### src/rtl/pc_fetch_unit_pkg.sv
// pc_fetch_unit shared constants and types.
// Fetch FSM encoding and default widths.
package pc_fetch_unit_pkg;

  localparam int          DEF_XLEN       = 32;
  localparam logic [31:0] DEF_RESET_ADDR = 32'h8000_0000;
  localparam int          INSTR_W        = 32;

  typedef logic [0:0] state_t;

  localparam state_t ST_RUN   = 1'b0;
  localparam state_t ST_FAULT = 1'b1;

endpackage

### src/rtl/pc_fetch_unit_fetch_fifo.sv
// fetch_fifo: small synchronous FIFO with async reset and clear.
// Push when full and pop when empty are ignored.
module fetch_fifo #(
  parameter int W     = 32,
  parameter int DEPTH = 2,
  localparam int CW   = $clog2(DEPTH + 1),
  localparam int AW   = (DEPTH > 1) ? $clog2(DEPTH) : 1
) (
  input  logic          clk,
  input  logic          rst,
  input  logic          i_clr,
  input  logic          i_push,
  input  logic [W-1:0]  i_wdata,
  input  logic          i_pop,
  output logic [W-1:0]  o_rdata,
  output logic [CW-1:0] o_count
);

  logic [W-1:0]  r_mem [DEPTH];
  logic [AW-1:0] r_wp;
  logic [AW-1:0] r_rp;
  logic [CW-1:0] r_cnt;
  logic          w_push;
  logic          w_pop;

  function automatic logic [AW-1:0] nxt(input logic [AW-1:0] p);
    return (p == AW'(DEPTH - 1)) ? '0 : p + AW'(1);
  endfunction

  assign w_push  = i_push & (r_cnt != CW'(DEPTH));
  assign w_pop   = i_pop & (r_cnt != '0);
  assign o_rdata = r_mem[r_rp];
  assign o_count = r_cnt;

  always_ff @(posedge clk or posedge rst) begin
    if (rst) begin
      r_wp  <= '0;
      r_rp  <= '0;
      r_cnt <= '0;
    end else if (i_clr) begin
      r_wp  <= '0;
      r_rp  <= '0;
      r_cnt <= '0;
    end else begin
      if (w_push) r_wp <= nxt(r_wp);
      if (w_pop)  r_rp <= nxt(r_rp);
      r_cnt <= r_cnt + CW'(w_push) - CW'(w_pop);
    end
  end

  always_ff @(posedge clk) begin
    if (w_push && !i_clr) r_mem[r_wp] <= i_wdata;
  end

endmodule

### src/rtl/pc_fetch_unit.sv
// pc_fetch_unit: fetch PC owner, credit-limited imem requester,
// flush/drop tracking and {pc, instr} output stream.
module pc_fetch_unit
  import pc_fetch_unit_pkg::*;
#(
  parameter int              XLEN            = DEF_XLEN,
  parameter logic [XLEN-1:0] RESET_ADDR      = XLEN'(DEF_RESET_ADDR),
  parameter int              COMPRESSED      = 0,
  parameter int              MAX_OUTSTANDING = 2
) (
  input  logic            clk,
  input  logic            rst,
  input  logic            stall,
  input  logic            redirect_valid,
  input  logic [XLEN-1:0] redirect_pc,
  input  logic            trap_valid,
  input  logic [XLEN-1:0] trap_pc,
  output logic            imem_req_valid,
  input  logic            imem_req_ready,
  output logic [XLEN-1:0] imem_req_addr,
  input  logic            imem_rsp_valid,
  input  logic [31:0]     imem_rsp_data,
  output logic            out_valid,
  input  logic            out_ready,
  output logic [XLEN-1:0] out_pc,
  output logic [31:0]     out_instr,
  output logic            fetch_fault,
  output logic [XLEN-1:0] fault_addr,
  output logic [XLEN-1:0] pc
);

  localparam int CW = $clog2(MAX_OUTSTANDING + 1);
  localparam int OW = XLEN + INSTR_W;

  state_t          r_state;
  logic [XLEN-1:0] r_pc;
  logic [CW-1:0]   r_drop;
  logic            r_fault;
  logic [XLEN-1:0] r_fault_addr;

  logic            w_flush;
  logic            w_mis;
  logic            w_issue;
  logic            w_drop;
  logic            w_push;
  logic            w_pop;
  logic [XLEN-1:0] w_tgt;
  logic [XLEN-1:0] w_aq_addr;
  logic [CW-1:0]   w_aq_cnt;
  logic [CW-1:0]   w_ob_cnt;
  logic [CW:0]     w_credit;
  logic [OW-1:0]   w_ob_data;

  assign w_flush = trap_valid | redirect_valid;
  assign w_tgt   = trap_valid ? trap_pc : redirect_pc;
  assign w_mis   = w_tgt[0] | ((COMPRESSED == 0) & w_tgt[1]);

  // Credits cover both in-flight requests and buffered results.
  assign w_credit = {1'b0, w_aq_cnt} + {1'b0, w_ob_cnt};

  assign imem_req_valid = (r_state == ST_RUN) & ~stall & ~w_flush
                        & (w_credit < (CW+1)'(MAX_OUTSTANDING));
  assign imem_req_addr  = r_pc;
  assign w_issue        = imem_req_valid & imem_req_ready;

  assign w_drop = w_flush | (r_drop != '0);
  assign w_push = imem_rsp_valid & ~w_drop;
  assign w_pop  = out_valid & out_ready & ~w_flush;

  assign out_valid   = (w_ob_cnt != '0);
  assign out_pc      = w_ob_data[OW-1:INSTR_W];
  assign out_instr   = w_ob_data[INSTR_W-1:0];
  assign fetch_fault = r_fault;
  assign fault_addr  = r_fault_addr;
  assign pc          = r_pc;

  fetch_fifo #(.W(XLEN), .DEPTH(MAX_OUTSTANDING)) u_addr_q (
    .clk     (clk),
    .rst     (rst),
    .i_clr   (1'b0),
    .i_push  (w_issue),
    .i_wdata (r_pc),
    .i_pop   (imem_rsp_valid),
    .o_rdata (w_aq_addr),
    .o_count (w_aq_cnt)
  );

  fetch_fifo #(.W(OW), .DEPTH(MAX_OUTSTANDING)) u_out_buf (
    .clk     (clk),
    .rst     (rst),
    .i_clr   (w_flush),
    .i_push  (w_push),
    .i_wdata ({w_aq_addr, imem_rsp_data}),
    .i_pop   (w_pop),
    .o_rdata (w_ob_data),
    .o_count (w_ob_cnt)
  );

  always_ff @(posedge clk or posedge rst) begin
    if (rst) begin
      r_state      <= ST_RUN;
      r_pc         <= RESET_ADDR;
      r_drop       <= '0;
      r_fault      <= 1'b0;
      r_fault_addr <= '0;
    end else if (w_flush) begin
      r_drop  <= w_aq_cnt - CW'(imem_rsp_valid);
      r_pc    <= w_tgt;
      r_fault <= w_mis;
      r_state <= w_mis ? ST_FAULT : ST_RUN;
      if (w_mis) r_fault_addr <= w_tgt;
    end else begin
      if (w_issue) r_pc <= r_pc + XLEN'(4);
      if (imem_rsp_valid && r_drop != '0) r_drop <= r_drop - CW'(1);
    end
  end

  a_no_orphan_rsp: assert property (
    @(posedge clk) disable iff (rst)
    imem_rsp_valid |-> (w_aq_cnt != '0)
  );

endmodule

### config.mk
export PLATFORM = ihp-sg13g2
export DESIGN_NAME = pc_fetch_unit
export DESIGN_NICKNAME = d
export VERILOG_FILES = /design/src/rtl/pc_fetch_unit_pkg.sv /design/src/rtl/pc_fetch_unit_fetch_fifo.sv /design/src/rtl/pc_fetch_unit.sv
export SDC_FILE = /design/constraint.sdc
export NUM_CORES = 1
export LEC_CHECK = 0
export ABC_AREA = 1
export BUFFER_PORTS_ARGS = -buffer_cell sg13g2_buf_4
export CAP_MARGIN = 20
export CORE_AREA = 35 35 255 258
export DETAILED_ROUTE_END_ITERATION = 16
export DIE_AREA = 0 0 290 293
export HOLD_SLACK_MARGIN = 0.03
export PLACE_DENSITY = 0.71
export SETUP_SLACK_MARGIN = 0.05
export SLEW_MARGIN = 5
export SYNTH_ARGS = -nofsm -noshare
export SYNTH_HDL_FRONTEND = slang
export SYNTH_SLANG_ARGS = --single-unit
### constraint.sdc
create_clock -name clk -period 3 [get_ports clk]
set_input_delay 0.15 -clock clk [delete_from_list [all_inputs] [get_ports clk]]
set_output_delay 0.15 -clock clk [all_outputs]
set_load 0.02 [all_outputs]
==> results of run 1 <==
[worst max path at each step]
stage                     startpoint                 to  slack, ps
floorplan           imem_req_addr[2]  imem_req_addr[31]        820
global route        imem_req_addr[2]  imem_req_addr[31]        100
finish              imem_req_addr[2]  imem_req_addr[31]        370
global placement    imem_req_addr[2]  imem_req_addr[31]        550
CTS                 imem_req_addr[2]  imem_req_addr[31]        410
detailed placement  imem_req_addr[2]  imem_req_addr[31]        440
[synth_stat cells]
cell           instances  area (sq um)
dfrbpq_1             267         13100
nand2_1              216          1570
o21ai_1              190          1720
mux2_1               154          2790
inv_1                114           621
buf_1                103           748
nor2_1                54           392
a21oi_1               41           372
nand3_1               27           245
a22oi_1               20           217
xnor2_1               13           189
nand2b_1               5          45.4
nor3_2                 5          81.6
a21o_1                 4          50.8
nand2_2                4          43.5
nand4_1                3          32.7
and2_1                 2          18.1
inv_2                  2          14.5
nor2_2                 2          21.8
nor3_1                 2          18.1
nor4_1                 2          21.8
a221oi_1               1          14.5
buf_4                  1          14.5
buf_8                  1          23.6
dlygate4sd2_1          1          14.5
inv_4                  1          10.9
nand3b_1               1          12.7
nor2b_1                1          9.07
tiehi                  1          7.26
[power groups by stage]
stage	registers, mW	logic (mW)	clock network [mW]
2_1_floorplan	5.80	0.969	0
3_3_place_gp	5.81	1.82	0
3_5_place_dp	5.83	1.85	0
4_1_cts	5.79	1.88	3.28
5_1_grt	5.84	2.02	3.40
6_report	5.79	1.84	3.24
[critical path, delay by kind of cell, from the launching register on]
kind	cells	cell delay, ps
AND/OR/NAND/NOR	14	2260
flip-flops	1	250
[logic make-up (layout without fill, tap and decap cells)]
group           after synthesis  in the layout  synth area share [%]
simple gates                324            324                  11.2
xor+xnor                     13             13                 0.842
compound gates              256            256                  10.6
flops                       267            267                  58.4
buf+inv                     223            572                  6.45
other cells                   1            192                0.0324
mux                         154            154                  12.5
[per-layer routing]
| metal | vias up | global-route usage, % | part of all wire, % |
|---|---|---|---|
| Metal2 | 4126 | 15.6 | 47 |
| Metal4 | 0 | 0 | 1.2 |
| Metal1 | 5173 | - | - |
| Metal5 | - | 0 | 0 |
| Metal3 | 105 | 14.0 | 52 |
[final cells by class]
type | count | area share [%]
Multi-Input combinational cell | 747 | 26.1
Clock buffer | 50 | 6.88
Timing Repair Buffer | 405 | 16.8
Inverter | 117 | 2.14
Tie cell | 192 | 4.62
Sequential cell | 267 | 43.4
[registers in the layout, indices dropped and copies added (netlist names), 2 cells and up]
name,count
u_addr_q.r_mem,64
u_out_buf.o_count,2
r_drop,2
u_addr_q.o_count,2
fault_addr,32
u_out_buf.r_mem,128
imem_req_addr,32
[repair_timing]
action / CTS / global route
endpoints found under the setup margin: 0 / 0
resized for setup: 0 / 0
hold buffers: 19 / 3
endpoints found under the hold margin: 30 / 3
[metrics by stage]
step | setup WS, ps | std cells | utilization [%] | hold slack, ps | area, sq um
final | 365 | 1778 | 62.5 | 52.0 | 30100
after global routing | 101 | 1778 | 62.5 | 28.2 | 30100
after CTS | 410 | 1775 | 62.4 | 30.6 | 30100
after detailed placement | 440 | 1706 | 57.5 | 281 | 27700
after global placement | 552 | 1706 | 57.5 | 277 | 27700
after floorplan | 823 | 1429 | - | 268 | 23800
==> impl_metrics.tcl, run 1 <==
set metrics [dict create \
    layout_commonest_cell "dfrbpq_1" \
    slew_viol_final 0 \
    regArea_sq_um 13100 \
    post-cts-setup-buffers 0 \
    crit_fanout 7 \
    final_nets 1877 \
    worstMarginPinSlew_ps 477 \
    clkSinkCount 267 \
    p_clk_share_pct 29.8 \
    fin_crit_sh_pct 87.8 \
    overflow 0 \
    fin_crit_ps 2630 \
    p_leak_nw 1360 \
    wire_per_inst_um 27.4 \
    grt_pass1_vias 10300 \
    gp_congestion 0.595 \
    fmax_mhz 380 \
    seqPwrFrac_pct 53.3 \
    clockRootBuffer "buf_8" \
    path_common_cell "nor3_2" \
    regToRegStartpoint "imem_req_addr[2]" \
    vias 9404 \
    ys_seq_elements 267 \
    ys_seq_area_share_pct 58.4 \
    grt.total_usage_pct 7.37 \
    pwr-share-comb_pct 16.9 \
    synth_cell_types 29 \
    relSlewSlack_pct 81.0 \
    grt_max_degree 9 \
    clk_latency_ps 300 \
    antenna_found_initial 0 \
    power.switching_mw 2.18 \
    fill_cells 2363 \
    drv_cap 0 \
    finalWirelength_um 48600 \
    htreeDepth 3 \
    hold_end "u_out_buf.r_rp" \
    cp.arrival_ps 2820 \
    first_iter_violations 335 \
    rsz0062_at_grt "no" \
    numCtsBuffers 43 \
    clkSlewWorstSetupHoldPaths_ps 30 \
    die-width_um 290 \
    first_pass_iters 4 \
    critPathSlowestCell "nand4_1" \
    n_tap_cell 0 \
    drc_errors 0 \
    die_h_um 293 \
    coreArea_sq_um 48200 \
    hpwl_um 40100 \
    clock_path_buffers 3 \
    antenna_left 0 \
    regToRegEndpoint "imem_req_addr[31]" \
    grt_pass1_wl_um 72800 \
    setup_viol 0 \
    crit_chain "nand2_2 > nor3_2 > nand4_1 > nor3_2 > nand4_1 > nor3_2 > nand4_1 > nor3_2 > nand3_1 > nor3_2 > nand2_2 > nand2_2 > nand3_1 > nand2_1" \
    synth_warnings 1 \
    drv_fanout 0 \
    die_area_sq_um 85000 \
    syn2layout_area_growth_pct 34.5 \
    start_util_pct 46.5 \
    power.total_mw 10.9 \
    synthesis.instances 1238 \
    endpoint_kind "flip-flop" \
    worst_ir_drop_vdd_mv 7.75 \
    whs_path_depth 3 \
    pin_count 267 \
    rrSetupSlack_ps 370 \
    ff2ff_path_depth 14 \
    syn_area_sq_um 22400 \
    drive_gt1_share_pct 18.7 \
    start_kind "flip-flop" \
    required_ps 3180 \
    swShare_pct 20.1 \
    power_density_nw_per_um2 361 \
    cts_tree "done" \
    wl_metal4_um 566 \
    fin_tns_setup_ps 0 \
    status "finished clean" \
    metal3_length_um 25400 \
    internal-power_mw 8.68 \
    portBuffers 266 \
    diodes 0 \
    viasPerCell 5.29 \
    slowest_delay_ps 320 \
    mostFrequentLayoutCells "dfrbpq_1 (267), buf_4 (266), nand2_1 (216)" \
    wl_metal2_um 22600 \
    syn_avg_cell_area_sq_um 18.1 \
    worst_clock_skew_ps 7.55 \
    rows 58 \
    hold_violations 0 \
    hold_path_class "input pin to flip-flop" \
    hold_start "out_ready" \
    multiInputGateArea_sq_um 7870 \
    critPathKind "flip-flop to flip-flop" \
]
Power figures use the tool's default switching activity.
==> run 2: changes to the inputs <==
PLACE_DENSITY = 0.73   (was 0.71)
clock period = 2.3 ns   (was 3 ns; I/O delays follow)
==> run 2 against run 1 <==
- global-route usage increased by 0.23 points
- routed wire length increased by 3.3%
- final area increased by 1.1%
- first-iteration DRC count decreased by 24%
- die area unchanged
- sequential power increased by 30%
- final cell count increased by 1.4%
- clock power increased by 31%
- worst setup slack got worse by 170 ps
- register-to-register slack got worse by 170 ps
==> impl_metrics.tcl, run 2 (same netlist as run 1, synthesis figures left out) <==
set metrics [dict create \
    seqPwrFrac_pct 53.0 \
    pwr-share-comb_pct 17.1 \
    grt_max_degree 9 \
    drv_cap 0 \
    reg_top3 "u_out_buf.r_mem (128), u_addr_q.r_mem (64)" \
    start_kind "flip-flop" \
    die_area_sq_um 85000 \
    fin_tns_setup_ps 0 \
    layout_commonest_cell "buf_4" \
    worst_clock_skew_ps 10.1 \
    fmax_mhz 476 \
    numCtsBuffers 43 \
    viasPerCell 5.34 \
    vias 9628 \
    p_leak_nw 1350 \
    die_h_um 293 \
    grt_pass1_vias 10300 \
    crit_fanout 4 \
    syn2layout_area_growth_pct 36.0 \
    regArea_sq_um 13100 \
    crit_path_start "imem_req_addr[4]" \
    first_iter_violations 253 \
    p_clk_share_pct 29.9 \
    clkSinkCount 267 \
    relSlewSlack_pct 84.8 \
    hold_path_class "input pin to flip-flop" \
    portBuffers 266 \
    setup_viol 0 \
    drc_errors 0 \
    critPathKind "flip-flop to flip-flop" \
    first_pass_iters 4 \
    drive_gt1_share_pct 19.0 \
    power.switching_mw 2.89 \
    fin_util_pct 63.2 \
    htreeDepth 3 \
    diodes 0 \
    largest-register "u_out_buf.r_mem" \
    hold_start "trap_pc[1]" \
    gp_congestion 0.591 \
    power_density_nw_per_um2 467 \
    fin_crit_sh_pct 91.3 \
    status "finished clean" \
    cp.arrival_ps 2290 \
    slew_viol_final 0 \
    fill_cells 2328 \
    clock_path_buffers 3 \
    final_cell_area_sq_um 30500 \
    overflow 0 \
    worstMarginPinSlew_ps 382 \
    placed_area_sq_um 27700 \
    final_cells 1803 \
    clk_latency_ps 310 \
    grt.total_usage_pct 7.60 \
    placedCellCount 1708 \
    hpwl_um 40300 \
    antenna_left 0 \
    multiInputGateArea_sq_um 7870 \
    n_tap_cell 0 \
    finalWirelength_um 50300 \
    endpoint_kind "flip-flop" \
    pin_count 267 \
    drv_fanout 0 \
    rsz0062_at_grt "yes" \
    worst_ir_drop_vdd_mv 11.0 \
    regToRegStartpoint "imem_req_addr[4]" \
    fin_crit_ps 2100 \
    internal-power_mw 11.3 \
    rows 58 \
    required_ps 2490 \
    final_nets 1902 \
    hold_violations 0 \
    die-width_um 290 \
    grt_pass1_wl_um 74900 \
    mostFrequentLayoutCells "buf_4 (269), dfrbpq_1 (265), nand2_1 (216)" \
    cts_tree "done" \
    swShare_pct 20.3 \
    clkSlewWorstSetupHoldPaths_ps 30 \
    wire_per_inst_um 27.9 \
    largest_register_ffs 128 \
    antenna_found_initial 0 \
    clockRootBuffer "buf_8" \
    coreArea_sq_um 48200 \
    start_util_pct 46.5 \
    fin_hold_ws_ps 86.2 \
]
run 2: cell types whose count changed in the layout (fill, tap and decap cells not counted), sizes merged:
cell         before  now
dlygate4sd3      22   34
buf             433  446
run 2: worst paths after layout:
check,endpoint,slack (ps),cells past startpoint
setup / recovery,imem_req_addr[31],200,17
hold / removal,fault_addr[1],90,3
setup reg to reg,imem_req_addr[31],200,17
hold reg to reg,u_addr_q.r_wp,280,1
max in group asynchronous,imem_req_addr[19],1470,5
min in group asynchronous,imem_req_addr[9],100,2
run 2: cell type report:
type	count	area share, %
Sequential cell	267	43.0
Multi-Input combinational cell	747	25.8
Timing Repair Buffer	430	17.7
Clock buffer	50	6.80
Tie cell	192	4.57
Inverter	117	2.13
run 2: per-stage QoR:
stage | setup slack, ps | power [mW]
6_report | 199 | 14.2
5_1_grt | 18.2 | 14.7
4_1_cts | 129 | 14.3
3_5_place_dp | 60.7 | 10.0
3_3_place_gp | 121 | 9.96
2_1_floorplan | 123 | 8.84
run 2: layer usage:
metal | share of wire [%] | global-route usage (%) | wire (um) | vias to the layer above
Metal1 | - | - | - | 5234
Metal2 | 48 | 16.9 | 24300 | 4297
Metal3 | 50 | 13.8 | 25300 | 97
Metal4 | 1.2 | 0 | 585 | 0
Metal5 | 0 | 0 | 0 | -
run 2: timing repair:
action / CTS / global route
pin swaps: 0 / 6
setup buffers: 1 / 10
resized for setup: 0 / 3
endpoints found under the setup margin: 3 / 6
hold endpoints to repair: 65 / 0
hold buffers: 34 / 0
run 2: power groups by stage:
stage          clock network, mW  logic (mW)  registers [mW]
3_5_place_dp                   0        2.43            7.59
2_1_floorplan                  0        1.26            7.57
3_3_place_gp                   0        2.39            7.57
4_1_cts                     4.29        2.48            7.55
6_report                    4.25        2.44            7.54
5_1_grt                     4.46        2.68            7.60
run 2: critical path, cell delays in order (launching register included):
cell and delay (ps):
dfrbpq_2 210, inv_2 50, nor3_2 130, nand4_1 100, buf_2 110, nor3_2 140, nand4_1 130, buf_4 110
nor3_2 130, nand4_1 160, nor3_2 150, nand3_1 90, buf_4 100, nor3_2 140, nand2_2 80, nand2_2 40
nand3_1 70, nand2_1 40
==> run 3: changes to the inputs <==
CORE_AREA = 35 35 236 279   (was 35 35 255 258)
DIE_AREA = 0 0 271 314   (was 0 0 290 293)
==> run 3 against run 2 <==
- sequential share of layout area down 0.21 points
- non-clock buffer count increased by 19
- routed wire length is 3.2% lower
- register-to-register slack is essentially flat
- clock power is essentially flat
- critical path depth unchanged
- critical path type unchanged
- largest power group unchanged
- final area increased by 0.48%
- hold slack worse by 1.3 ps
- worst setup slack better by 5.3 ps
- sequential power hardly changed
- final cell count increased by 1.1%
==> impl_metrics.tcl, run 3 (same netlist as run 1, synthesis figures left out) <==
set metrics [dict create \
    status "finished clean" \
    relSlewSlack_pct 88.8 \
    grt.total_usage_pct 7.34 \
    fin_hold_ws_ps 84.9 \
    start_util_pct 46.9 \
    worst_ir_drop_vdd_mv 8.53 \
    final_cells 1822 \
    gp_congestion 0.595 \
    critPathKind "flip-flop to flip-flop" \
    numCtsBuffers 43 \
    portBuffers 266 \
    p_leak_nw 1320 \
    clkSlewWorstSetupHoldPaths_ps 20 \
    die-width_um 271 \
    rsz0062_at_grt "no" \
    whs_path_depth 3 \
    die_h_um 314 \
    pin_count 267 \
    final_nets 1921 \
    hold_path_class "input pin to flip-flop" \
    ff2ff_path_depth 17 \
    antenna_found_initial 0 \
    worst_clock_skew_ps 11.8 \
    final_cell_area_sq_um 30600 \
    wl_metal2_um 23600 \
    cts_tree "done" \
    wire_per_inst_um 26.7 \
    grt_pass1_vias 10300 \
    fin_crit_ps 2100 \
    path_common_cell "nor3_2" \
    wl_metal4_um 503 \
    endpoint_kind "flip-flop" \
    placed_area_sq_um 27900 \
    fmax_mhz 477 \
    crit_fanout 4 \
    critPathSlowestCell "dfrbpq_1" \
    slew_viol_final 0 \
    pre_cts_ws_ps 7.03 \
    hpwl_um 39000 \
    viasPerCell 5.24 \
    clkSinkCount 267 \
    crit_chain "inv_2 > nor3_2 > nand4_1 > buf_2 > nor3_2 > nand4_1 > nor3_2 > nand4_1 > buf_2 > nor3_2 > nand3_1 > buf_2 > nor2_2 > nand2_2 > nor2_2 > o21ai_1 > nand2_1" \
    drc_errors 0 \
    slowest_delay_ps 220 \
    placedCellCount 1726 \
    power_density_nw_per_um2 464 \
    clk_latency_ps 310 \
    regToRegEndpoint "imem_req_addr[29]" \
    overflow 0 \
    drv_fanout 0 \
    first_iter_violations 377 \
    rrSetupSlack_ps 200 \
    coreArea_sq_um 47800 \
    reg_top3 "u_out_buf.r_mem (128), u_addr_q.r_mem (64)" \
    metal3_length_um 24500 \
    drive_gt1_share_pct 19.1 \
    setup_viol 0 \
    fin_util_pct 64.1 \
    drv_cap 0 \
    finalWirelength_um 48600 \
    grt_max_degree 9 \
    worstMarginPinSlew_ps 282 \
    fill_cells 2285 \
    path_delay_family "simple AND/OR/NAND/NOR gates" \
    top_layer "Metal5" \
    vias 9539 \
    largest-register "u_out_buf.r_mem" \
    grt_pass1_wl_um 72300 \
    clockRootBuffer "buf_8" \
    antenna_left 0 \
    hold_start "trap_pc[0]" \
    clock_path_buffers 3 \
    fin_ws_ps 205 \
    multiInputGateArea_sq_um 7870 \
    cp.buffers_inverters 4 \
    layout_commonest_cell "buf_4" \
    die_area_sq_um 85100 \
    required_ps 2490 \
    n_tap_cell 0 \
    first_pass_iters 4 \
    fin_tns_setup_ps 0 \
    power.total_mw 14.2 \
    diodes 0 \
    cp.arrival_ps 2290 \
    start_kind "flip-flop" \
    rows 63 \
    htreeDepth 3 \
    mostFrequentLayoutCells "buf_4 (269), dfrbpq_1 (265), nand2_1 (216)" \
    fin_crit_sh_pct 91.1 \
    hold_violations 0 \
    regToRegStartpoint "imem_req_addr[5]" \
    regArea_sq_um 13100 \
    largest_register_ffs 128 \
    syn2layout_area_growth_pct 36.6 \
    hold_end "imem_req_addr[0]" \
]
run 3: cell count changes in the layout (fill, tap and decap cells not counted), sizes merged:
cell | previous run | this run
buf | 446 | 465
run 3: worst max-delay path by stage:
| stage | startpoint | slack (ps) | cells after the start | end |
|---|---|---|---|---|
| after floorplan | imem_req_addr[2] | 120 | 14 | imem_req_addr[31] |
| after global placement | imem_req_addr[5] | 60 | 14 | imem_req_addr[31] |
| after detailed placement | imem_req_addr[5] | 7 | 14 | imem_req_addr[31] |
| after CTS | imem_req_addr[5] | 100 | 16 | imem_req_addr[31] |
| after global routing | imem_req_addr[5] | 50 | 17 | imem_req_addr[28] |
| final | imem_req_addr[5] | 200 | 17 | imem_req_addr[29] |
run 3: final cells by class:
class	instances	area share, %
inverters	117	2.12
tie cells	192	4.55
flip-flops and latches	267	42.7
repair buffers	449	18.1
multi-input cells	747	25.7
clock buffers	50	6.77
run 3: metal layers:
metal / GRT usage [%] / vias up
Metal2: 16.2 / 4192
Metal1: - / 5258
Metal3: 13.4 / 87
Metal4: 0 / 2
Metal5: 0 / -
run 3: tightest hold or removal path, cell delays in order:
cell     delay (ps)
buf_4            60
o21ai_1          90
o21ai_1          50
run 3: repair_timing:
item / 4_1_cts / 5_1_grt
endpoints found under the setup margin: 4 / 6
hold buffers: 34 / 0
pin swaps: 1 / 7
endpoints found under the hold margin: 66 / 0
setup buffers: 2 / 10
gates resized for setup: 0 / 4
run 3: where the power goes:
part | internal, mW | switching (mW)
Combinational | 1.21 | 1.22
Sequential | 7.27 | 0.265
Clock | 2.86 | 1.38
Total | 11.3 | 2.86
